This design was run with a modified .lib file in place of the original IHP SG13G2 PDK's. Gate delays, capacitances and power were changed (see the excerpt below), so these are not the results of the original IHP SG13G2. The PDK's .lef, .gds and wire RC files are unchanged.

<file path="src/rtl/pipe_hazard_ctrl_if.sv">
// ---------------------------------------------------------------------------
// pipe_hazard_ctrl_if
//   Bundles the ID-stage instruction description presented to the hazard
//   scheduler together with the hazard controls it returns.
//
//   master : pipeline side. Drives freeze and the ID fields, and receives
//            stall/bubble/fwd_a/fwd_b/stall_cnt.
//   slave  : hazard scheduler side. Mirror image of master.
//
//   Signals
//     freeze       external hold of all scheduler state
//     id_valid     ID holds a real instruction
//     id_rs1/2     ID source registers
//     id_rs1/2_used  source is actually read by the ID instruction
//     id_wen       ID instruction writes the register file
//     id_waddr     ID destination register
//     stall        hold PC and IF/ID (combinational)
//     bubble       load a NOP into ID/EXE (combinational)
//     fwd_a/fwd_b  EXE operand takes aluout_EXE_WB (registered)
//     stall_cnt    saturating count of stall cycles
// ---------------------------------------------------------------------------
interface pipe_hazard_ctrl_if #(
  parameter int AW    = 5,
  parameter int CNT_W = 16
);
  logic             freeze;
  logic             id_valid;
  logic [AW-1:0]    id_rs1;
  logic [AW-1:0]    id_rs2;
  logic             id_rs1_used;
  logic             id_rs2_used;
  logic             id_wen;
  logic [AW-1:0]    id_waddr;
  logic             stall;
  logic             bubble;
  logic             fwd_a;
  logic             fwd_b;
  logic [CNT_W-1:0] stall_cnt;

  modport master (
    output freeze, id_valid, id_rs1, id_rs2, id_rs1_used, id_rs2_used,
           id_wen, id_waddr,
    input  stall, bubble, fwd_a, fwd_b, stall_cnt
  );

  modport slave (
    input  freeze, id_valid, id_rs1, id_rs2, id_rs1_used, id_rs2_used,
           id_wen, id_waddr,
    output stall, bubble, fwd_a, fwd_b, stall_cnt
  );
endinterface

</file>
<file path="src/rtl/pipe_hazard_ctrl.sv">
// ---------------------------------------------------------------------------
// pipe_hazard_ctrl
//   Read-after-write hazard scheduler for a 4-stage IF/ID/EXE/WB pipeline.
//   It shadows the destination registers held in ID/EXE (exe slot) and
//   EXE/WB (wb slot) and compares them against the sources of the ID
//   instruction. A conflict stalls IF/ID and injects a bubble into ID/EXE,
//   or, when HAZ_FWD_EN is defined, an exe-slot conflict is resolved by a
//   registered forward select on the EXE operand muxes instead.
//
//   Optional feature macro: HAZ_FWD_EN (undefined -> fwd_a/fwd_b tied low).
//
//   Ports
//     clk   pipeline clock, rising edge
//     rst   asynchronous reset, active-low
//     hz    pipe_hazard_ctrl_if.slave (ID fields, freeze, hazard outputs)
//
//   Parameters
//     AW          register address width
//     REGFILE_WT  1 = WB write visible to an ID read in the same cycle
//     ZERO_REG    1 = register 0 is hardwired zero, never a hazard
//     CNT_W       stall counter width
// ---------------------------------------------------------------------------
module pipe_hazard_ctrl #(
  parameter int AW         = 5,
  parameter int REGFILE_WT = 0,
  parameter int ZERO_REG   = 1,
  parameter int CNT_W      = 16
) (
  input logic              clk,
  input logic              rst,
  pipe_hazard_ctrl_if.slave hz
);

  // A producer sitting in WB only blocks a reader when the register file
  // does not bypass its own write port.
  localparam logic WB_BLOCKS = (REGFILE_WT == 0);
  localparam logic ZR        = (ZERO_REG != 0);

  function automatic logic src_live(input logic vld, input logic used,
                                    input logic [AW-1:0] r);
    return vld & used & ~(ZR & (r == '0));
  endfunction

  function automatic logic dst_live(input logic vld, input logic wen,
                                    input logic [AW-1:0] r);
    return vld & wen & ~(ZR & (r == '0));
  endfunction

  function automatic logic [CNT_W-1:0] sat_inc(input logic [CNT_W-1:0] v);
    return (&v) ? v : v + CNT_W'(1);
  endfunction

  logic             ex_v_p1;
  logic [AW-1:0]    ex_addr_p1;
  logic             wb_v_p2;
  logic [AW-1:0]    wb_addr_p2;
  logic [CNT_W-1:0] stall_cnt_p1;

  logic rs1_live;
  logic rs2_live;
  logic m_ex1;
  logic m_ex2;
  logic m_wb1;
  logic m_wb2;
  logic stall_c;

  // ---- ID compare against exe/wb slots ----
  always_comb begin
    rs1_live = src_live(hz.id_valid, hz.id_rs1_used, hz.id_rs1);
    rs2_live = src_live(hz.id_valid, hz.id_rs2_used, hz.id_rs2);
    m_ex1    = rs1_live & ex_v_p1 & (hz.id_rs1 == ex_addr_p1);
    m_ex2    = rs2_live & ex_v_p1 & (hz.id_rs2 == ex_addr_p1);
    m_wb1    = rs1_live & wb_v_p2 & (hz.id_rs1 == wb_addr_p2);
    m_wb2    = rs2_live & wb_v_p2 & (hz.id_rs2 == wb_addr_p2);
  end

`ifdef HAZ_FWD_EN
  logic fwd_a_p1;
  logic fwd_b_p1;
  logic haz1;
  logic haz2;

  // The exe-slot producer is the most recent writer, so its forward wins
  // over an older wb-slot copy of the same register.
  always_comb begin
    haz1    = WB_BLOCKS & m_wb1 & ~m_ex1;
    haz2    = WB_BLOCKS & m_wb2 & ~m_ex2;
    stall_c = haz1 | haz2;
  end

  // ---- forward select, valid while the consumer sits in EXE ----
  always_ff @(posedge clk or negedge rst) begin
    if (!rst) begin
      fwd_a_p1 <= 1'b0;
      fwd_b_p1 <= 1'b0;
    end else if (!hz.freeze) begin
      fwd_a_p1 <= m_ex1 & ~stall_c;
      fwd_b_p1 <= m_ex2 & ~stall_c;
    end
  end

  assign hz.fwd_a = fwd_a_p1;
  assign hz.fwd_b = fwd_b_p1;
`else
  assign stall_c  = m_ex1 | m_ex2 | (WB_BLOCKS & (m_wb1 | m_wb2));
  assign hz.fwd_a = 1'b0;
  assign hz.fwd_b = 1'b0;
`endif

  // ---- slot valids and stall counter (ID -> EXE -> WB) ----
  always_ff @(posedge clk or negedge rst) begin
    if (!rst) begin
      ex_v_p1      <= 1'b0;
      wb_v_p2      <= 1'b0;
      stall_cnt_p1 <= '0;
    end else if (!hz.freeze) begin
      wb_v_p2 <= ex_v_p1;
      ex_v_p1 <= ~stall_c & dst_live(hz.id_valid, hz.id_wen, hz.id_waddr);
      if (stall_c) begin
        stall_cnt_p1 <= sat_inc(stall_cnt_p1);
      end
    end
  end

  // ---- slot addresses; only meaningful when the matching valid is set ----
  always_ff @(posedge clk) begin
    if (!hz.freeze) begin
      wb_addr_p2 <= ex_addr_p1;
      ex_addr_p1 <= hz.id_waddr;
    end
  end

  assign hz.stall     = stall_c;
  assign hz.bubble    = stall_c & ~hz.freeze;
  assign hz.stall_cnt = stall_cnt_p1;

endmodule

</file>
<file path="src/flat_wrapper.sv">
// flat-port wrapper written by rule: the top's interface ports become plain ports
module pipe_hazard_ctrl_flat 
#(
  parameter int AW         = 5,
  parameter int REGFILE_WT = 0,
  parameter int ZERO_REG   = 1,
  parameter int CNT_W      = 16
)
  (clk, rst, hz_freeze, hz_id_valid, hz_id_rs1, hz_id_rs2, hz_id_rs1_used, hz_id_rs2_used, hz_id_wen, hz_id_waddr, hz_stall, hz_bubble, hz_fwd_a, hz_fwd_b, hz_stall_cnt);
  pipe_hazard_ctrl_if #(.AW(AW), .CNT_W(CNT_W)) hz_i ();
  input logic clk;
  input logic rst;
  input wire logic [$bits(hz_i.freeze)-1:0] hz_freeze;
  input wire logic [$bits(hz_i.id_valid)-1:0] hz_id_valid;
  input wire logic [$bits(hz_i.id_rs1)-1:0] hz_id_rs1;
  input wire logic [$bits(hz_i.id_rs2)-1:0] hz_id_rs2;
  input wire logic [$bits(hz_i.id_rs1_used)-1:0] hz_id_rs1_used;
  input wire logic [$bits(hz_i.id_rs2_used)-1:0] hz_id_rs2_used;
  input wire logic [$bits(hz_i.id_wen)-1:0] hz_id_wen;
  input wire logic [$bits(hz_i.id_waddr)-1:0] hz_id_waddr;
  output wire logic [$bits(hz_i.stall)-1:0] hz_stall;
  output wire logic [$bits(hz_i.bubble)-1:0] hz_bubble;
  output wire logic [$bits(hz_i.fwd_a)-1:0] hz_fwd_a;
  output wire logic [$bits(hz_i.fwd_b)-1:0] hz_fwd_b;
  output wire logic [$bits(hz_i.stall_cnt)-1:0] hz_stall_cnt;
  assign hz_i.freeze = hz_freeze;
  assign hz_i.id_valid = hz_id_valid;
  assign hz_i.id_rs1 = hz_id_rs1;
  assign hz_i.id_rs2 = hz_id_rs2;
  assign hz_i.id_rs1_used = hz_id_rs1_used;
  assign hz_i.id_rs2_used = hz_id_rs2_used;
  assign hz_i.id_wen = hz_id_wen;
  assign hz_i.id_waddr = hz_id_waddr;
  assign hz_stall = hz_i.stall;
  assign hz_bubble = hz_i.bubble;
  assign hz_fwd_a = hz_i.fwd_a;
  assign hz_fwd_b = hz_i.fwd_b;
  assign hz_stall_cnt = hz_i.stall_cnt;
  pipe_hazard_ctrl #(.AW(AW), .REGFILE_WT(REGFILE_WT), .ZERO_REG(ZERO_REG), .CNT_W(CNT_W)) u_core (.clk(clk), .rst(rst), .hz(hz_i));
endmodule
</file>
<file path="config.mk">
export PLATFORM = ihp-sg13g2
export DESIGN_NAME = pipe_hazard_ctrl_flat
export DESIGN_NICKNAME = d
export VERILOG_FILES = /design/src/rtl/pipe_hazard_ctrl_if.sv /design/src/rtl/pipe_hazard_ctrl.sv /design/src/flat_wrapper.sv
export SDC_FILE = /design/constraint.sdc
export NUM_CORES = 1
export LEC_CHECK = 0
export BUFFER_PORTS_ARGS = -buffer_cell sg13g2_buf_2
export CORE_MARGIN = 25
export CORE_UTILIZATION = 45
export CTS_BUF_LIST = sg13g2_buf_16
export DETAILED_ROUTE_END_ITERATION = 10
export LIB_FILES = /design/modified/sg13g2_stdcell_typ_1p20V_25C.lib
export PLACE_DENSITY_LB_ADDON = 0.12
export SETUP_SLACK_MARGIN = 0.3
export SLEW_MARGIN = 20
export SYNTH_ARGS = -nofsm -noshare
export SYNTH_HDL_FRONTEND = slang
export SYNTH_SLANG_ARGS = --single-unit
</file>
<file path="constraint.sdc">
create_clock -name clk -period 2.2 [get_ports clk]
set_input_delay 0.22 -clock clk [delete_from_list [all_inputs] [get_ports clk]]
set_output_delay 0.22 -clock clk [all_outputs]
set_load 0.02 [all_outputs]
</file>
<file path="ihp-sg13g2_excerpts/config.mk">
# Excerpt of ihp-sg13g2/config.mk
# A value set with ?= is a default, which the design's own settings replace.
export DONT_USE_CELLS += \
sg13g2_lgcp_1 \
sg13g2_sighold \
sg13g2_slgcp_1 \
sg13g2_dfrbp_2
export IO_PLACER_V ?= Metal2
export IO_PLACER_H ?= Metal3
export MIN_ROUTING_LAYER    ?= Metal2
export MAX_ROUTING_LAYER    ?= Metal5
</file>
<file path="ihp-sg13g2_excerpts/tech.lef">
# Excerpt of ihp-sg13g2/lef/sg13g2_tech.lef
LAYER Metal2
  TYPE ROUTING ;
  DIRECTION VERTICAL ;
  PITCH 0.48 ;
  WIDTH 0.20 ;
END Metal2
LAYER Metal3
  TYPE ROUTING ;
  DIRECTION HORIZONTAL ;
  PITCH 0.42 ;
  WIDTH 0.20 ;
END Metal3
LAYER Metal4
  TYPE ROUTING ;
  DIRECTION VERTICAL ;
  PITCH 0.48 ;
  WIDTH 0.20 ;
END Metal4
LAYER Metal5
  TYPE ROUTING ;
  DIRECTION HORIZONTAL ;
  PITCH 0.42 ;
  WIDTH 0.20 ;
END Metal5
# Excerpt of ihp-sg13g2/lef/sg13g2_stdcell.lef
SITE CoreSite
  CLASS CORE ;
  SIZE 0.48 BY 3.78 ;
END CoreSite
</file>
<file path="ihp-sg13g2_excerpts/setRC.tcl">
# Excerpt of ihp-sg13g2/setRC.tcl
# Resistance in kohm and capacitance in pF, per um of wire. Final timing uses extracted values instead.
set_layer_rc -layer Metal2 -resistance 2.53519E-03 -capacitance 1.69121E-04
set_layer_rc -layer Metal3 -resistance 1.54329E-03 -capacitance 1.82832E-04
set_layer_rc -layer Metal4 -resistance 6.31424E-04 -capacitance 1.66454E-04
set_layer_rc -layer Metal5 -resistance 6.84051E-04 -capacitance 8.57431E-05
set_wire_rc -signal -resistance 2.07259E-03 -capacitance 1.73072E-04
set_wire_rc -clock -resistance 2.48603E-03 -capacitance 1.44812E-04
</file>
<file path="ihp-sg13g2_excerpts/modified/cells.lib">
/* Modified .lib (not the original IHP SG13G2 values) */
/* Excerpt of the modified library that the flow read. It holds, for a selection of cell families,
   the type with the most total area after synthesis (run 1). It also covers part of the worst setup
   path after layout (run 1). Some of that path's arcs have their delay table, with only the index
   points near the path's slews and loads. Of an arc's conditions, only those that set its delay on
   the path are kept. Further tables are examples, with their first few index points only. Other
   cells, attributes and tables are omitted. */
/* /design/modified/sg13g2_stdcell_typ_1p20V_25C.lib (modified) */
library (sg13g2_stdcell_typ_1p20V_25C) {
  delay_model : table_lookup;
  capacitive_load_unit (1,pf);
  leakage_power_unit : "1pW";
  time_unit : "1ns";
  voltage_unit : "1V";
  nom_voltage : 1.2;
  power_lut_template (POWER_7x7ds1) {
    variable_1 : input_transition_time;
    variable_2 : total_output_net_capacitance;
  }
  lu_table_template (TIMING_DELAY_7x7ds1) {
    variable_1 : input_net_transition;
    variable_2 : total_output_net_capacitance;
  }
  power_lut_template (passive_POWER_7x1ds1) {
    variable_1 : input_transition_time;
  }
  cell (sg13g2_a221oi_1) {
    area : 14.5152;
    cell_leakage_power : 170.484;
    pin (Y) {
      direction : "output";
      function : "!((A1*A2)+(B1*B2)+C1)";
    }
    pin (A1) {
      direction : "input";
      capacitance : 0.00353019;
      rise_capacitance : 0.00350009;
      fall_capacitance : 0.0035603;
    }
    pin (A2) {
      direction : "input";
      capacitance : 0.00357294;
      rise_capacitance : 0.0036304;
      fall_capacitance : 0.00351549;
    }
    pin (B1) {
      direction : "input";
      capacitance : 0.00348019;
      rise_capacitance : 0.00347029;
      fall_capacitance : 0.00349009;
    }
    pin (B2) {
      direction : "input";
      capacitance : 0.0035945;
      rise_capacitance : 0.00367145;
      fall_capacitance : 0.00351757;
    }
    pin (C1) {
      direction : "input";
      capacitance : 0.00339852;
      rise_capacitance : 0.00349071;
      fall_capacitance : 0.00330633;
    }
  }
  cell (sg13g2_a22oi_1) {
    area : 10.8486;
    pin (Y) {
      direction : "output";
      function : "!((A1*A2)+(B1*B2))";
      timing () {
        related_pin : "B2";
        timing_sense : negative_unate;
        timing_type : combinational;
        when : "(A1 * !A2)";
        cell_fall (TIMING_DELAY_7x7ds1) {
          index_1 ("0.0966, 0.174");
          index_2 ("0.001, 0.0234");
          values ( \
            "0.0616458, 0.175532", \
            "0.0764042, 0.212723" \
          );
        }
      }
    }
    pin (A1) {
      direction : "input";
      capacitance : 0.0036933;
      rise_capacitance : 0.00366588;
      fall_capacitance : 0.00372071;
    }
    pin (A2) {
      direction : "input";
      capacitance : 0.00368387;
      rise_capacitance : 0.003745;
      fall_capacitance : 0.00362275;
    }
    pin (B1) {
      direction : "input";
      capacitance : 0.00361507;
      rise_capacitance : 0.00377831;
      fall_capacitance : 0.00345183;
    }
    pin (B2) {
      direction : "input";
      capacitance : 0.00358831;
      rise_capacitance : 0.00366376;
      fall_capacitance : 0.00351288;
    }
  }
  cell (sg13g2_and4_1) {
    area : 14.5152;
    cell_leakage_power : 95.7027;
    pin (X) {
      direction : "output";
      function : "(A*B*C*D)";
      timing () {
        related_pin : "A";
        timing_sense : positive_unate;
        timing_type : combinational;
        cell_rise (TIMING_DELAY_7x7ds1) {
          index_1 ("0.0186, 0.0966");
          index_2 ("0.001, 0.0234");
          values ( \
            "0.139953, 0.241879", \
            "0.176948, 0.279718" \
          );
        }
      }
    }
    pin (A) {
      direction : "input";
      capacitance : 0.00189582;
      rise_capacitance : 0.00188512;
      fall_capacitance : 0.00190651;
    }
    pin (B) {
      direction : "input";
      capacitance : 0.00199663;
      rise_capacitance : 0.00202421;
      fall_capacitance : 0.00196905;
    }
    pin (C) {
      direction : "input";
      capacitance : 0.00199295;
      rise_capacitance : 0.00202798;
      fall_capacitance : 0.00195793;
    }
    pin (D) {
      direction : "input";
      capacitance : 0.00199932;
      rise_capacitance : 0.0020419;
      fall_capacitance : 0.00195674;
    }
  }
  cell (sg13g2_buf_1) {
    area : 7.2576;
    cell_leakage_power : 113.627;
    pin (X) {
      direction : "output";
      function : "A";
    }
    pin (A) {
      direction : "input";
      capacitance : 0.00219549;
      rise_capacitance : 0.00222395;
      fall_capacitance : 0.00216703;
    }
  }
  cell (sg13g2_buf_2) {
    area : 9.072;
    pin (X) {
      direction : "output";
      function : "A";
      timing () {
        related_pin : "A";
        timing_sense : positive_unate;
        timing_type : combinational;
        cell_rise (TIMING_DELAY_7x7ds1) {
          index_1 ("0.0966, 0.174");
          index_2 ("0.001, 0.0468, 0.078");
          values ( \
            "0.0963137, 0.169665, 0.214693", \
            "0.121265, 0.196142, 0.241239" \
          );
        }
      }
    }
    pin (A) {
      direction : "input";
      capacitance : 0.00254068;
      rise_capacitance : 0.00258311;
      fall_capacitance : 0.00249825;
    }
  }
  cell (sg13g2_dfrbpq_1) {
    area : 48.9888;
    cell_leakage_power : 377.782;
    pin (Q) {
      direction : "output";
      function : "IQ";
      timing () {
        related_pin : "CLK";
        timing_sense : non_unate;
        timing_type : rising_edge;
        cell_fall (TIMING_DELAY_7x7ds1) {
          index_1 ("0.0186, 0.0966, 0.174");
          index_2 ("0.001, 0.0234, 0.039");
          values ( \
            "0.208285, 0.282309, 0.329037", \
            "0.259057, 0.333252, 0.380164", \
            "0.293189, 0.367344, 0.414206" \
          );
        }
      }
    }
    pin (CLK) {
      direction : "input";
      capacitance : 0.00249271;
      rise_capacitance : 0.00267242;
      fall_capacitance : 0.00228306;
      internal_power () {
        rise_power (passive_POWER_7x1ds1) {
          index_1 ("0.0186, 0.0966");
          values ( \
            "0.0079537, 0.00767556" \
          );
        }
      }
    }
    pin (D) {
      direction : "input";
      capacitance : 0.00127766;
      rise_capacitance : 0.00126858;
      fall_capacitance : 0.00128675;
    }
    pin (RESET_B) {
      direction : "input";
      capacitance : 0.00457799;
      rise_capacitance : 0.00458693;
      fall_capacitance : 0.00457054;
    }
    ff (IQ,IQN) {
      clear : "RESET_B'";
      clocked_on : "CLK";
      next_state : "D";
    }
  }
  cell (sg13g2_inv_1) {
    area : 5.4432;
    cell_leakage_power : 37.8019;
    pin (Y) {
      direction : "output";
      function : "!(A)";
      timing () {
        related_pin : "A";
        timing_sense : negative_unate;
        timing_type : combinational;
        cell_rise (TIMING_DELAY_7x7ds1) {
          index_1 ("0.0186, 0.0966");
          index_2 ("0.001, 0.0234, 0.039");
          values ( \
            "0.0213873, 0.0882928, 0.133262", \
            "0.0414267, 0.132474, 0.179236" \
          );
        }
      }
    }
    pin (A) {
      direction : "input";
      capacitance : 0.00223661;
      rise_capacitance : 0.00227698;
      fall_capacitance : 0.00219625;
    }
  }
  cell (sg13g2_mux2_1) {
    area : 18.144;
    cell_leakage_power : 194.608;
    pin (X) {
      direction : "output";
      function : "(!S*A0)+(S*A1)";
      timing () {
        related_pin : "A0";
        timing_sense : positive_unate;
        timing_type : combinational;
        cell_rise (TIMING_DELAY_7x7ds1) {
          index_1 ("0.0186, 0.0966");
          index_2 ("0.001, 0.0234");
          values ( \
            "0.105757, 0.200291", \
            "0.153296, 0.248276" \
          );
        }
      }
      internal_power () {
        related_pin : "S";
        rise_power (POWER_7x7ds1) {
          index_1 ("0.0186, 0.0966");
          index_2 ("0.001, 0.0234");
          values ( \
            "0.0107106, 0.0111597", \
            "0.0106028, 0.0110291" \
          );
        }
      }
    }
    pin (A0) {
      direction : "input";
      capacitance : 0.00283616;
      rise_capacitance : 0.00287947;
      fall_capacitance : 0.00279284;
    }
    pin (A1) {
      direction : "input";
      capacitance : 0.0029423;
      rise_capacitance : 0.00298544;
      fall_capacitance : 0.00289917;
    }
    pin (S) {
      direction : "input";
      capacitance : 0.00515132;
      rise_capacitance : 0.00519852;
      fall_capacitance : 0.00510411;
    }
  }
  cell (sg13g2_nand2_1) {
    area : 7.2576;
    cell_leakage_power : 73.121;
    pin (Y) {
      direction : "output";
      function : "!(A*B)";
    }
    pin (A) {
      direction : "input";
      capacitance : 0.00314566;
      rise_capacitance : 0.00319113;
      fall_capacitance : 0.0031002;
    }
    pin (B) {
      direction : "input";
      capacitance : 0.00324615;
      rise_capacitance : 0.00337467;
      fall_capacitance : 0.00311762;
    }
  }
  cell (sg13g2_nand2b_2) {
    area : 14.5152;
    pin (Y) {
      direction : "output";
      function : "!(!A_N*B)";
      timing () {
        related_pin : "A_N";
        timing_sense : positive_unate;
        timing_type : combinational;
        cell_fall (TIMING_DELAY_7x7ds1) {
          index_1 ("0.0186, 0.0966, 0.174");
          index_2 ("0.001, 0.0468");
          values ( \
            "0.0808451, 0.180704", \
            "0.117492, 0.217566", \
            "0.142597, 0.243903" \
          );
        }
      }
    }
    pin (A_N) {
      direction : "input";
      capacitance : 0.00239765;
      rise_capacitance : 0.00243298;
      fall_capacitance : 0.00236234;
    }
    pin (B) {
      direction : "input";
      capacitance : 0.00612107;
      rise_capacitance : 0.00622213;
      fall_capacitance : 0.00602;
    }
  }
  cell (sg13g2_nor4_1) {
    area : 10.8864;
    cell_leakage_power : 107.743;
    pin (Y) {
      direction : "output";
      function : "!(A+B+C+D)";
      timing () {
        related_pin : "C";
        timing_sense : negative_unate;
        timing_type : combinational;
        cell_rise (TIMING_DELAY_7x7ds1) {
          index_1 ("0.0186, 0.0966");
          index_2 ("0.001, 0.0234");
          values ( \
            "0.0771288, 0.287993", \
            "0.0960371, 0.308406" \
          );
        }
      }
    }
    pin (A) {
      direction : "input";
      capacitance : 0.00304648;
      rise_capacitance : 0.00301145;
      fall_capacitance : 0.00308151;
    }
    pin (B) {
      direction : "input";
      capacitance : 0.00306306;
      rise_capacitance : 0.00305375;
      fall_capacitance : 0.00307236;
    }
    pin (C) {
      direction : "input";
      capacitance : 0.00303178;
      rise_capacitance : 0.00304589;
      fall_capacitance : 0.00301765;
    }
    pin (D) {
      direction : "input";
      capacitance : 0.00288924;
      rise_capacitance : 0.00298295;
      fall_capacitance : 0.00279554;
    }
  }
  cell (sg13g2_or2_1) {
    area : 9.072;
    cell_leakage_power : 114.895;
    pin (X) {
      direction : "output";
      function : "(A+B)";
      timing () {
        related_pin : "A";
        timing_sense : positive_unate;
        timing_type : combinational;
        cell_rise (TIMING_DELAY_7x7ds1) {
          index_1 ("0.0186, 0.0966");
          index_2 ("0.001, 0.0234, 0.039");
          values ( \
            "0.0496027, 0.10766, 0.145881", \
            "0.0823068, 0.140825, 0.179092" \
          );
        }
      }
    }
    pin (A) {
      direction : "input";
      capacitance : 0.00271563;
      rise_capacitance : 0.00270523;
      fall_capacitance : 0.00272601;
    }
    pin (B) {
      direction : "input";
      capacitance : 0.00252683;
      rise_capacitance : 0.00258386;
      fall_capacitance : 0.0024698;
    }
  }
  cell (sg13g2_tiehi) {
    area : 7.2576;
    cell_leakage_power : 38.9043;
    pin (L_HI) {
      direction : "output";
      function : "1";
    }
  }
  cell (sg13g2_xnor2_1) {
    area : 14.5152;
    pin (Y) {
      direction : "output";
      function : "!(A^B)";
      timing () {
        related_pin : "B";
        timing_sense : positive_unate;
        timing_type : combinational;
        when : "A";
        cell_fall (TIMING_DELAY_7x7ds1) {
          index_1 ("0.0966, 0.174, 0.3294");
          index_2 ("0.001, 0.0234");
          values ( \
            "0.142422, 0.270741", \
            "0.170905, 0.300808", \
            "0.21174, 0.345259" \
          );
        }
      }
    }
    pin (A) {
      direction : "input";
      capacitance : 0.00455365;
      rise_capacitance : 0.00458053;
      fall_capacitance : 0.00452677;
    }
    pin (B) {
      direction : "input";
      capacitance : 0.00412153;
      rise_capacitance : 0.00413878;
      fall_capacitance : 0.00410428;
    }
  }
  cell (sg13g2_xor2_1) {
    area : 14.5152;
    cell_leakage_power : 101.649;
    pin (X) {
      direction : "output";
      function : "(A^B)";
      internal_power () {
        related_pin : "B";
        rise_power (POWER_7x7ds1) {
          index_1 ("0.0186, 0.0966");
          index_2 ("0.001, 0.0234");
          values ( \
            "0.00512087, 0.00481913", \
            "0.00461867, 0.00457867" \
          );
        }
      }
    }
    pin (A) {
      direction : "input";
      capacitance : 0.00465367;
      rise_capacitance : 0.00470906;
      fall_capacitance : 0.00459827;
    }
    pin (B) {
      direction : "input";
      capacitance : 0.00415984;
      rise_capacitance : 0.00422558;
      fall_capacitance : 0.0040941;
    }
  }
}
</file>
The following results are with the modified .lib, not the original.
## Yosys cells after proc, flatten, opt, wreduce, memory -nomap -nowiden

Cells that the tools add are included.

- Logic and storage cells: 40
- Output and inout port bits: 20
- Register bits after elaboration: 28

- Bitwise operators: 25
- Add/sub/neg operators: 1
- Reduce and logical (&&, ||, !) cells: 5
- Equal/unequal tests: 4

Operators by type and width:

| kind | count |
|---|---|
| $eq 5x5->1 | 4 |
| $add 16x1->16 const B | 1 |
| $and 1x1->1 | 16 |
| $reduce_and 16->1 | 1 |
| $logic_not 5->1 | 3 |
| $not 1->1 | 6 |
| $or 1x1->1 | 3 |
| $reduce_and 3->1 | 1 |

## Logic depth before layout (Yosys ltp)

Gate-level depths: netlist (run 1).

- Word-level depth: 9
- Gate-level depth with buffers: 8
- Gate-level depth less buffers: 7

## Worst setup path before layout (run 1)

OpenSTA, ideal clock, no wires.

- Path kind: register to register
- Start: register u_core.ex_addr_p1[4]
- End: register u_core.stall_cnt_p1[12], in the netlist u_core.hz.stall_cnt[12]
- Slack: 0.631 ns
- Path buffers: 1
- Data required time: 2.020 ns
- Cell stages (with the launch flop): 9
- Data arrival time: 1.390 ns
- Library setup time: 0.180 ns
- Cells stage by stage: dfrbpq_1 xor2_1 nor4_2 a22oi_1 nand2b_2 a221oi_1 buf_2 nand3_1 xnor2_1

- Longest elaborated chain between the ends: 5

RTL lines:

| what | line | text |
|---|---|---|
| start: declaration | pipe_hazard_ctrl.sv:54 | `logic [AW-1:0] ex_addr_p1;` |
| start signal: assignment | pipe_hazard_ctrl.sv:129 | `ex_addr_p1 <= hz.id_waddr;` |
| $eq 5x5->1 (on tied branches) | pipe_hazard_ctrl.sv:71, pipe_hazard_ctrl.sv:72 |  |
| $and 1x1->1 (on tied branches) | pipe_hazard_ctrl.sv:71, pipe_hazard_ctrl.sv:72 |  |
| $or 1x1->1 * (2 in a row) | pipe_hazard_ctrl.sv:105 | `assign stall_c = m_ex1 \| m_ex2 \| (WB_BLOCKS & (m_wb1 \| m_wb2));` |
| $reduce_and 3->1 (no source line) * | - |  |
| end signal: assignment | pipe_hazard_ctrl.sv:120 | `stall_cnt_p1 <= sat_inc(stall_cnt_p1);` |
| end: declaration | pipe_hazard_ctrl.sv:57 | `logic [CNT_W-1:0] stall_cnt_p1;` |

Every way passes the cells marked *; elsewhere a longest branch is shown, timed or not.
A chain may end at the register's enable or synchronous reset.

## Worst setup path after layout (run 1)

- Start: register u_core.ex_addr_p1[0]
- End: register u_core.stall_cnt_p1[7], in the netlist u_core.hz.stall_cnt[7]

Same word-level chain as after synthesis.

## The excerpt's cells in the synthesized netlist (run 1)

Instances and area:

| cell | count | area (µm²) |
|---|---|---|
| dfrbpq_1 | 28 | 1371.7 |
| xor2_1 | 18 | 261.3 |
| mux2_1 | 11 | 199.6 |
| xnor2_1 | 12 | 174.2 |
| nand2_1 | 13 | 94.3 |
| a221oi_1 | 5 | 72.6 |
| nor4_1 | 6 | 65.3 |
| or2_1 | 4 | 36.3 |
| and4_1 | 2 | 29.0 |
| buf_1 | 4 | 29.0 |
| nand2b_2 | 2 | 29.0 |
| inv_1 | 4 | 21.8 |
| a22oi_1 | 2 | 21.7 |
| buf_2 | 2 | 18.1 |
| tiehi | 1 | 7.3 |
| other types (13) | 29 | 286.7 |
| all cells | 143 | 2717.9 |

## Cell delays on the worst setup path of the routed design (run 1)

Extracted parasitics: loads include the wires, and delays are computed at the effective capacitance, not at the whole load.

- Path kind: register to register
- Launch clock arrival: 0.1372 ns

Arc by arc:

| cell | pins | edge in and out | wire delay to the input (ns) | slew at the input (ns) | output load (pF) | arc delay (ns) |
|---|---|---|---|---|---|---|
| dfrbpq_1 | CLK to Q | rise to fall | 0.0000 | 0.0224 | 0.0244 | 0.2876 |
| xor2_1 | A to X | fall to fall | 0.0004 | 0.1088 | 0.0044 | 0.1770 |
| nor4_1 | C to Y | fall to rise | 0.0000 | 0.0808 | 0.0047 | 0.1269 |
| a22oi_1 | B2 to Y | rise to fall | 0.0000 | 0.1117 | 0.0044 | 0.0827 |
| nand2b_2 | A_N to Y | fall to fall | 0.0000 | 0.0723 | 0.0127 | 0.1316 |
| a221oi_1 | A1 to Y | fall to rise | 0.0001 | 0.0600 | 0.0049 | 0.1614 |
| buf_2 | A to X | rise to rise | 0.0000 | 0.1384 | 0.0178 | 0.1370 |
| buf_1 | A to X | rise to rise | 0.0002 | 0.0516 | 0.0220 | 0.1291 |
| nand4_1 | D to Y | rise to fall | 0.0002 | 0.0998 | 0.0052 | 0.1382 |
| xnor2_1 | B to Y | fall to fall | 0.0000 | 0.1049 | 0.0022 | 0.1526 |

- Data arrival time: 1.6624 ns
- Data required time: 2.1685 ns
- Slack: 0.5061 ns

The following results are with the modified .lib, not the original.
==> qor.log, run 1 <==
qor: global_route.number_of_antenna_violations_at_the_first_check_in_global_routing 0
qor: timing.final_number_of_max_transition_violations 0
qor: detailed_routing.drcViolationCount 0
qor: power.total_leakage_power 124 nW
qor: power.net-switching-power 0.000198 W
qor: worst_setup_path.cp_launch_type flop
qor: placed_design.finalWeightedCongestion 0.511
qor: power.switching_share 19.2%
qor: timing.fmax 590 MHz
qor: timing.maxSlewHeadroom 91.1%
qor: layout.count_of_antenna_diodes_in_the_layout 0
qor: power.clockPowerShare 38.2%
qor: min_path.holdCritPathClass in2async
qor: clocking.cts.path.max_buffers 2
qor: floorplanning.die_width 128 um
qor: global_route.grt_pass1_vias 1273
qor: floorplanning.die_h 128 um
qor: timing.slew_at_the_pin_closest_to_its_max_slew_limit 224 ps
qor: power.power.internal 0.000835 W
qor: clocking.clk_transition_reported_paths 20 ps
qor: clocking.ctsRootBufferMaster sg13g2_buf_16
qor: worst_setup_path.crit_path_end_kind flop
qor: yosys.synth_seq_cells 28
qor: global_route.grt_start_max_net_pins 9
qor: timing.layout_setup_ws 506 ps
qor: floorplanning.coreArea 5810 um^2
qor: layout.layout.cells.most_common_list sg13g2_buf_2, sg13g2_dfrbpq_1, sg13g2_xor2_1
qor: timing.fanout_violations 0
qor: clocking.cts-htree-levels 2
qor: clocking.clkLatencyLatePin 140 ps
qor: placed_design.worst_slack_placed 315 ps
qor: detailed_routing.metal2Wirelength 2.83 mm
qor: worst_setup_path.crit_end u_core.hz.stall_cnt[7]
qor: worst_setup_path.reg2reg_from u_core.ex_addr_p1[0]
qor: timing.setup_repair_after_global_routing_missed_its_margin no
qor: detailed_routing.highest-signal-layer Metal4
qor: layout.area_growth 24.5%
qor: floorplanning.rows 20
qor: detailed_routing.route.detailed.vias_per_inst 5.78
qor: floorplanning.initial_core_util 46.8%
qor: clocking.clock_sink_count 28
qor: layout.fillers 302
qor: timing.fin_worst_skew 1.67 ps
qor: layout.multi_input_area 1260 um^2
qor: detailed_routing.route.metal3.wl 2.24 mm
qor: timing.finalSetupViolCount 0
qor: power.fraction_of_power_consumed_by_sequential_logic 52.7%
qor: worst_setup_path.worstPathMaxFanout 5
qor: worst_setup_path.slowest_stage sg13g2_dfrbpq_1
qor: detailed_routing.initialDrtViolationCount 78
qor: layout.mostFrequentLayoutCell sg13g2_buf_2
qor: clocking.tritoncts_clock_tree done
qor: run_status.outcome finished, final reports clean
qor: power.pwr_dens 305 nW/um^2
qor: layout.drive_gt1_share 24.6%
qor: floorplanning.num_io_pins 42
qor: power.vdd.ir_drop.worst 2.43 mV
qor: timing.timing.setup.tns 0 ps
qor: worst_setup_path.cp_slowest_stage_delay 290 ps
qor: yosys.synth.lib_cells_used.distinct 28
qor: detailed_routing.metal4_length 65 um
qor: timing.final_hold_viol_count 0
qor: detailed_routing.finalWirelength 5.14 mm
qor: global_route.wire_length_of_the_first_global_routing_pass 8.14 mm
qor: floorplanning.floorplan.die_area 16300 um^2
qor: worst_setup_path.worst_setup_path_startpoint u_core.ex_addr_p1[0]
qor: detailed_routing.route.antenna.remaining_nets 0
qor: yosys.syn_area_per_cell 19.0 um^2
qor: clocking.cts_bufs_inserted 5
qor: detailed_routing.drt_pass1_iterations 4
qor: worst_setup_path.timing.reg2reg.worst_path_depth 9
qor: timing.post-route-period-util 77.0%
qor: power.power.combinational.fraction 9.1%
qor: worst_setup_path.arrival_time_reported_for_the_critical_path_endpoint 1660 ps
qor: worst_setup_path.ff2ff_setup_slack 510 ps
qor: worst_setup_path.required 2170 ps
qor: detailed_routing.wl_per_cell 25.8 um
qor: yosys.yosysWarningCount 1
qor: timing.final_critical_delay_including_setup_and_external_delays 1690 ps
qor: floorplanning.tap_cells 0
qor: worst_setup_path.r2r-end u_core.hz.stall_cnt[7]
qor: clocking.cts_hold_repair.buffers 0
qor: global_route.globalRouteOverflowTotal 0
qor: worst_setup_path.critical_path.cell_chain xor2_1 > nor4_1 > a22oi_1 > nand2b_2 > a221oi_1 > buf_2 > buf_1 > nand4_1 > xnor2_1
qor: placed_design.detailedPlacementHpwl 4.27 mm
qor: global_route.global_route.usage.total 4.56%
qor: detailed_routing.detailroute.via_count 1151
qor: yosys.synth-seq-area-share 50.5%
qor: layout.reg_area 1370 um^2
qor: yosys.synthesis.instances 143
qor: flow_run.max_cap_violations 0
qor: layout.layout.nets 223
qor: placed_design.numPortBuffers 39
qor: yosys.netlist_area 2720 um^2
qor: worst_setup_path.worstSetupPathType reg2reg
metal layers:
layer	vias to the layer above	track usage, %
Metal4	0	0
Metal2	516	11.8
Metal5	-	0
Metal3	14	6.98
Metal1	621	-
power by group through the flow:
| stage | Sequential [W] | Combinational (W) | Clock, W |
|---|---|---|---|
| floorplan | 0.000546 | 0.0000568 | 0 |
| global placement | 0.000547 | 0.0000911 | 0 |
| detailed placement | 0.000549 | 0.0000930 | 0 |
| CTS | 0.000546 | 0.0000935 | 0.000403 |
| global route | 0.000549 | 0.000103 | 0.000421 |
| finish | 0.000545 | 0.0000937 | 0.000395 |
Yosys cell counts (all sizes together):
master | instances | share of area [%]
xnor2 | 12 | 6.4
tielo | 1 | 0.27
nand2b | 4 | 1.7
dfrbpq | 28 | 50
nand2 | 13 | 3.5
a21o | 1 | 0.47
or2 | 4 | 1.3
a221oi | 5 | 2.7
nor3 | 2 | 0.67
buf | 6 | 1.7
inv | 4 | 0.80
nor2b | 1 | 0.33
xor2 | 18 | 9.6
nand4 | 3 | 1.2
and4 | 2 | 1.1
and2 | 2 | 0.67
a22oi | 2 | 0.80
mux2 | 11 | 7.3
nor2 | 2 | 0.67
tiehi | 1 | 0.27
nand3 | 10 | 3.3
nor4 | 7 | 3.2
and3 | 1 | 0.47
a21oi | 3 | 1.0
logic make-up after synthesis:
kind of cell | share of synthesized area (%)
simple gates | 18.2
other cells | 0.534
flops | 50.5
buf+inv | 2.54
xor+xnor | 16.0
mux | 7.34
compound gates | 4.94
state kept, by name (all words and copies together), names as in the netlist:
signal and flops:
u_core.ex_addr_p1 5, u_core.wb_v_p2 1, u_core.ex_v_p1 1, u_core.wb_addr_p2 5, u_core.hz.stall_cnt 16
how the worst min path moves through the flow:
stage / from / endpoint / slack (ps) / cells after the start
global route: rst / u_core.hz.stall_cnt[0] / 320 / 1
detailed placement: u_core.hz.stall_cnt[14] / u_core.hz.stall_cnt[14] / 380 / 2
finish: rst / u_core.hz.stall_cnt[0] / 330 / 1
CTS: rst / u_core.hz.stall_cnt[2] / 320 / 1
floorplan: rst / u_core.ex_v_p1 / 350 / 0
global placement: u_core.hz.stall_cnt[14] / u_core.hz.stall_cnt[14] / 370 / 2
cell type report:
type | instances | share of cell area [%]
clock buffer | 5 | 6.70
inverter | 4 | 0.643
multi-input combinational | 103 | 37.3
sequential | 28 | 40.5
tie | 12 | 2.57
timing repair buffer | 47 | 12.2
what timing repair did:
action / CTS / global route
resized for setup: 0 / 0
setup endpoints to repair: 0 / 9
hold endpoints to repair: 0 / 0
setup buffers: 0 / 3
per-stage QoR:
stage / instance area, um^2 / cells / total power (W) / util, % / hold WS [ps]
floorplan: 2790 / 153 / 0.000603 / - / 351
global placement: 3130 / 191 / 0.000638 / 54.0 / 368
detailed placement: 3130 / 191 / 0.000642 / 54.0 / 379
CTS: 3360 / 196 / 0.00104 / 57.9 / 322
global route: 3380 / 199 / 0.00107 / 58.3 / 325
finish: 3380 / 199 / 0.00103 / 58.3 / 328
critical path: cells and delay by family, from the launching register on:
family / cells / cell delay [ps]
compound gates: 2 / 240
xor+xnor: 2 / 330
buf+inv: 2 / 270
flops: 1 / 290
simple gates: 3 / 400
(Power assumes the default switching activity.)
==> inputs of run 2 (changes only) <==
- clock period: 2.2 -> 1.6 ns (I/O delays scaled with it)
The following results are with the modified .lib, not the original.
==> run 2 against run 1 <==
Sequential share of layout area down 2.8 points. Clock power up 42%. Maximum frequency up 8.8%. Highest routed layer unchanged.
==> qor.log, run 2 (synthesized netlist as in run 1, its figures left out) <==
qor: floorplanning.initial_core_util 46.8%
qor: min_path.holdCritPathClass in2reg
qor: layout.largest_reg_flops 16
qor: detailed_routing.initialDrtViolationCount 60
qor: global_route.grtUsagemetal4 0.0873%
qor: timing.slew_at_the_pin_closest_to_its_max_slew_limit 234 ps
qor: clocking.clkLatencyLatePin 140 ps
qor: worst_setup_path.slowest_stage sg13g2_dfrbpq_2
qor: placed_design.detailedPlacementHpwl 4.44 mm
qor: placed_design.worst_slack_placed -54.9 ps
qor: layout.layout.cells.most_common_list sg13g2_buf_2, sg13g2_xor2_1, sg13g2_dfrbpq_1
qor: run_status.outcome finished, final reports clean
qor: timing.post-route-period-util 97.3%
qor: detailed_routing.drt_pass1_iterations 4
qor: clocking.cts.path.max_buffers 2
qor: layout.count_of_antenna_diodes_in_the_layout 0
qor: floorplanning.tap_cells 0
qor: worst_setup_path.critical_path.cell_chain xor2_1 > nor4_2 > a22oi_1 > nand2b_2 > a221oi_1 > buf_2 > buf_8 > nand3_1 > xnor2_1
qor: worst_setup_path.cp_slowest_stage_delay 260 ps
qor: global_route.number_of_antenna_violations_at_the_first_check_in_global_routing 0
qor: detailed_routing.detailroute.via_count 1217
qor: global_route.wire_length_of_the_first_global_routing_pass 8.54 mm
qor: timing.layout_setup_ws 42.6 ps
qor: layout.finish.utilization 63.6%
qor: clocking.ctsRootBufferMaster sg13g2_buf_16
qor: detailed_routing.drcViolationCount 0
qor: worst_setup_path.worstSetupPathType reg2reg
qor: floorplanning.rows 20
qor: timing.finalSetupViolCount 0
qor: layout.final_area 3690 um^2
qor: timing.fin_worst_skew 1.85 ps
qor: worst_setup_path.timing.reg2reg.worst_path_depth 9
qor: power.total_power 0.00146 W
qor: floorplanning.floorplan.die_area 16300 um^2
qor: global_route.grt_pass1_vias 1329
qor: power.vdd.ir_drop.worst 3.21 mV
qor: clocking.clock_sink_count 28
qor: power.total_leakage_power 117 nW
qor: placed_design.post_dp_cell_area 3230 um^2
qor: timing.maxSlewHeadroom 90.7%
qor: timing.fanout_violations 0
qor: worst_setup_path.worstPathMaxFanout 7
qor: layout.area_growth 35.8%
qor: timing.final_number_of_max_transition_violations 0
qor: detailed_routing.wl_per_cell 25.7 um
qor: min_path.worst_hold_path.num_cells 4
qor: placed_design.numPortBuffers 39
qor: layout.drive_gt1_share 34.7%
qor: timing.setup_repair_after_global_routing_missed_its_margin yes
qor: global_route.globalRouteOverflowTotal 0
qor: clocking.cts_hold_repair.buffers 0
qor: clocking.cts_bufs_inserted 5
qor: floorplanning.die_h 128 um
qor: worst_setup_path.crit_path_end_kind flop
qor: placed_design.placedCellCount 200
qor: global_route.grt-busiest-layer Metal2
qor: layout.mostFrequentLayoutCell sg13g2_buf_2
qor: detailed_routing.route.antenna.remaining_nets 0
qor: worst_setup_path.arrival_time_reported_for_the_critical_path_endpoint 1520 ps
qor: floorplanning.num_io_pins 42
qor: global_route.grt_use_metal3 7.76%
qor: global_route.grt_start_max_net_pins 9
qor: floorplanning.coreArea 5810 um^2
qor: timing.fmax 642 MHz
qor: placed_design.finalWeightedCongestion 0.500
qor: detailed_routing.finalWirelength 5.62 mm
qor: worst_setup_path.ff2ff_setup_slack 40 ps
qor: flow_run.max_cap_violations 0
qor: power.pwr_dens 395 nW/um^2
qor: timing.final_critical_delay_including_setup_and_external_delays 1560 ps
qor: detailed_routing.route.detailed.vias_per_inst 5.56
qor: layout.layout.nets 240
qor: layout.layoutNonFillerInstCount 219
qor: clocking.tritoncts_clock_tree done
qor: global_route.fraction_of_metal2_tracks_used_by_global_routing 12.2%
qor: timing.final_hold_viol_count 0
qor: worst_setup_path.cp_launch_type flop
qor: global_route.global_route.usage.total 4.87%
qor: clocking.cts-htree-levels 2
qor: worst_setup_path.required 1560 ps
qor: clocking.clk_transition_reported_paths 20 ps
qor: floorplanning.die_width 128 um
==> run 2: changes by cell type in the layout (fill, tap and decap cells not counted), moves of 2 or more <==
cell             delta
sg13g2_nor4_1       -2
sg13g2_buf_2        +3
sg13g2_dfrbpq_2    +12
sg13g2_nor4_2       +2
sg13g2_nand2_1      -2
sg13g2_buf_8        +6
sg13g2_inv_1        +3
sg13g2_nand2_2      +2
sg13g2_dfrbpq_1    -12
sg13g2_buf_1        +8
==> run 2: per-layer routing <==
metal	wire length, um	part of all wire [%]
Metal2	3100	55
Metal3	2430	43
Metal4	87	1.5
Metal5	0	0
==> run 2: final cells by class <==
type	count	area, um^2
clock buffer	5	227
clock inverter	3	16.3
fill	297	2120
inverter	4	21.8
multi-input combinational	103	1300
sequential	28	1390
tie	12	87.1
timing repair buffer	64	640
==> run 2: worst max-delay path: cells and delay by family (launching register included) <==
kind,cells,cell delay (ps)
DFF,1,260
AOI/OAI and AO/OA,2,250
and+or+nand+nor,3,320
buffers and inverters,2,250
xor gates and xnor gates,2,300
==> run 2: where the power goes <==
part / internal [W] / switching, W
clock network: 0.000368 / 0.000192
registers: 0.000726 / 0.0000302
logic: 0.0000710 / 0.0000718
==> run 2: path summary, 6_finish.rpt <==
path,from,endpoint
max reg2reg,u_core.wb_addr_p2[4],u_core.hz.stall_cnt[10]
min reg2reg,u_core.hz.stall_cnt[14],u_core.hz.stall_cnt[14]
max,u_core.wb_addr_p2[4],u_core.hz.stall_cnt[10]
max in group asynchronous,rst,u_core.hz.stall_cnt[14]
min,hz_id_wen,u_core.ex_v_p1
min in group asynchronous,rst,u_core.ex_v_p1
==> run 2: per-stage QoR <==
stage,setup TNS (ps),hold slack (ps)
detailed placement,-137,380
CTS,0,259
floorplan,0,291
global route,-211,275
global placement,-97.7,369
finish,0,266
==> run 2: what timing repair did <==
action                                  CTS  global route
pin swaps                                14             4
endpoints found under the setup margin   19            19
resized for setup                        14            12
setup buffers                            11             0
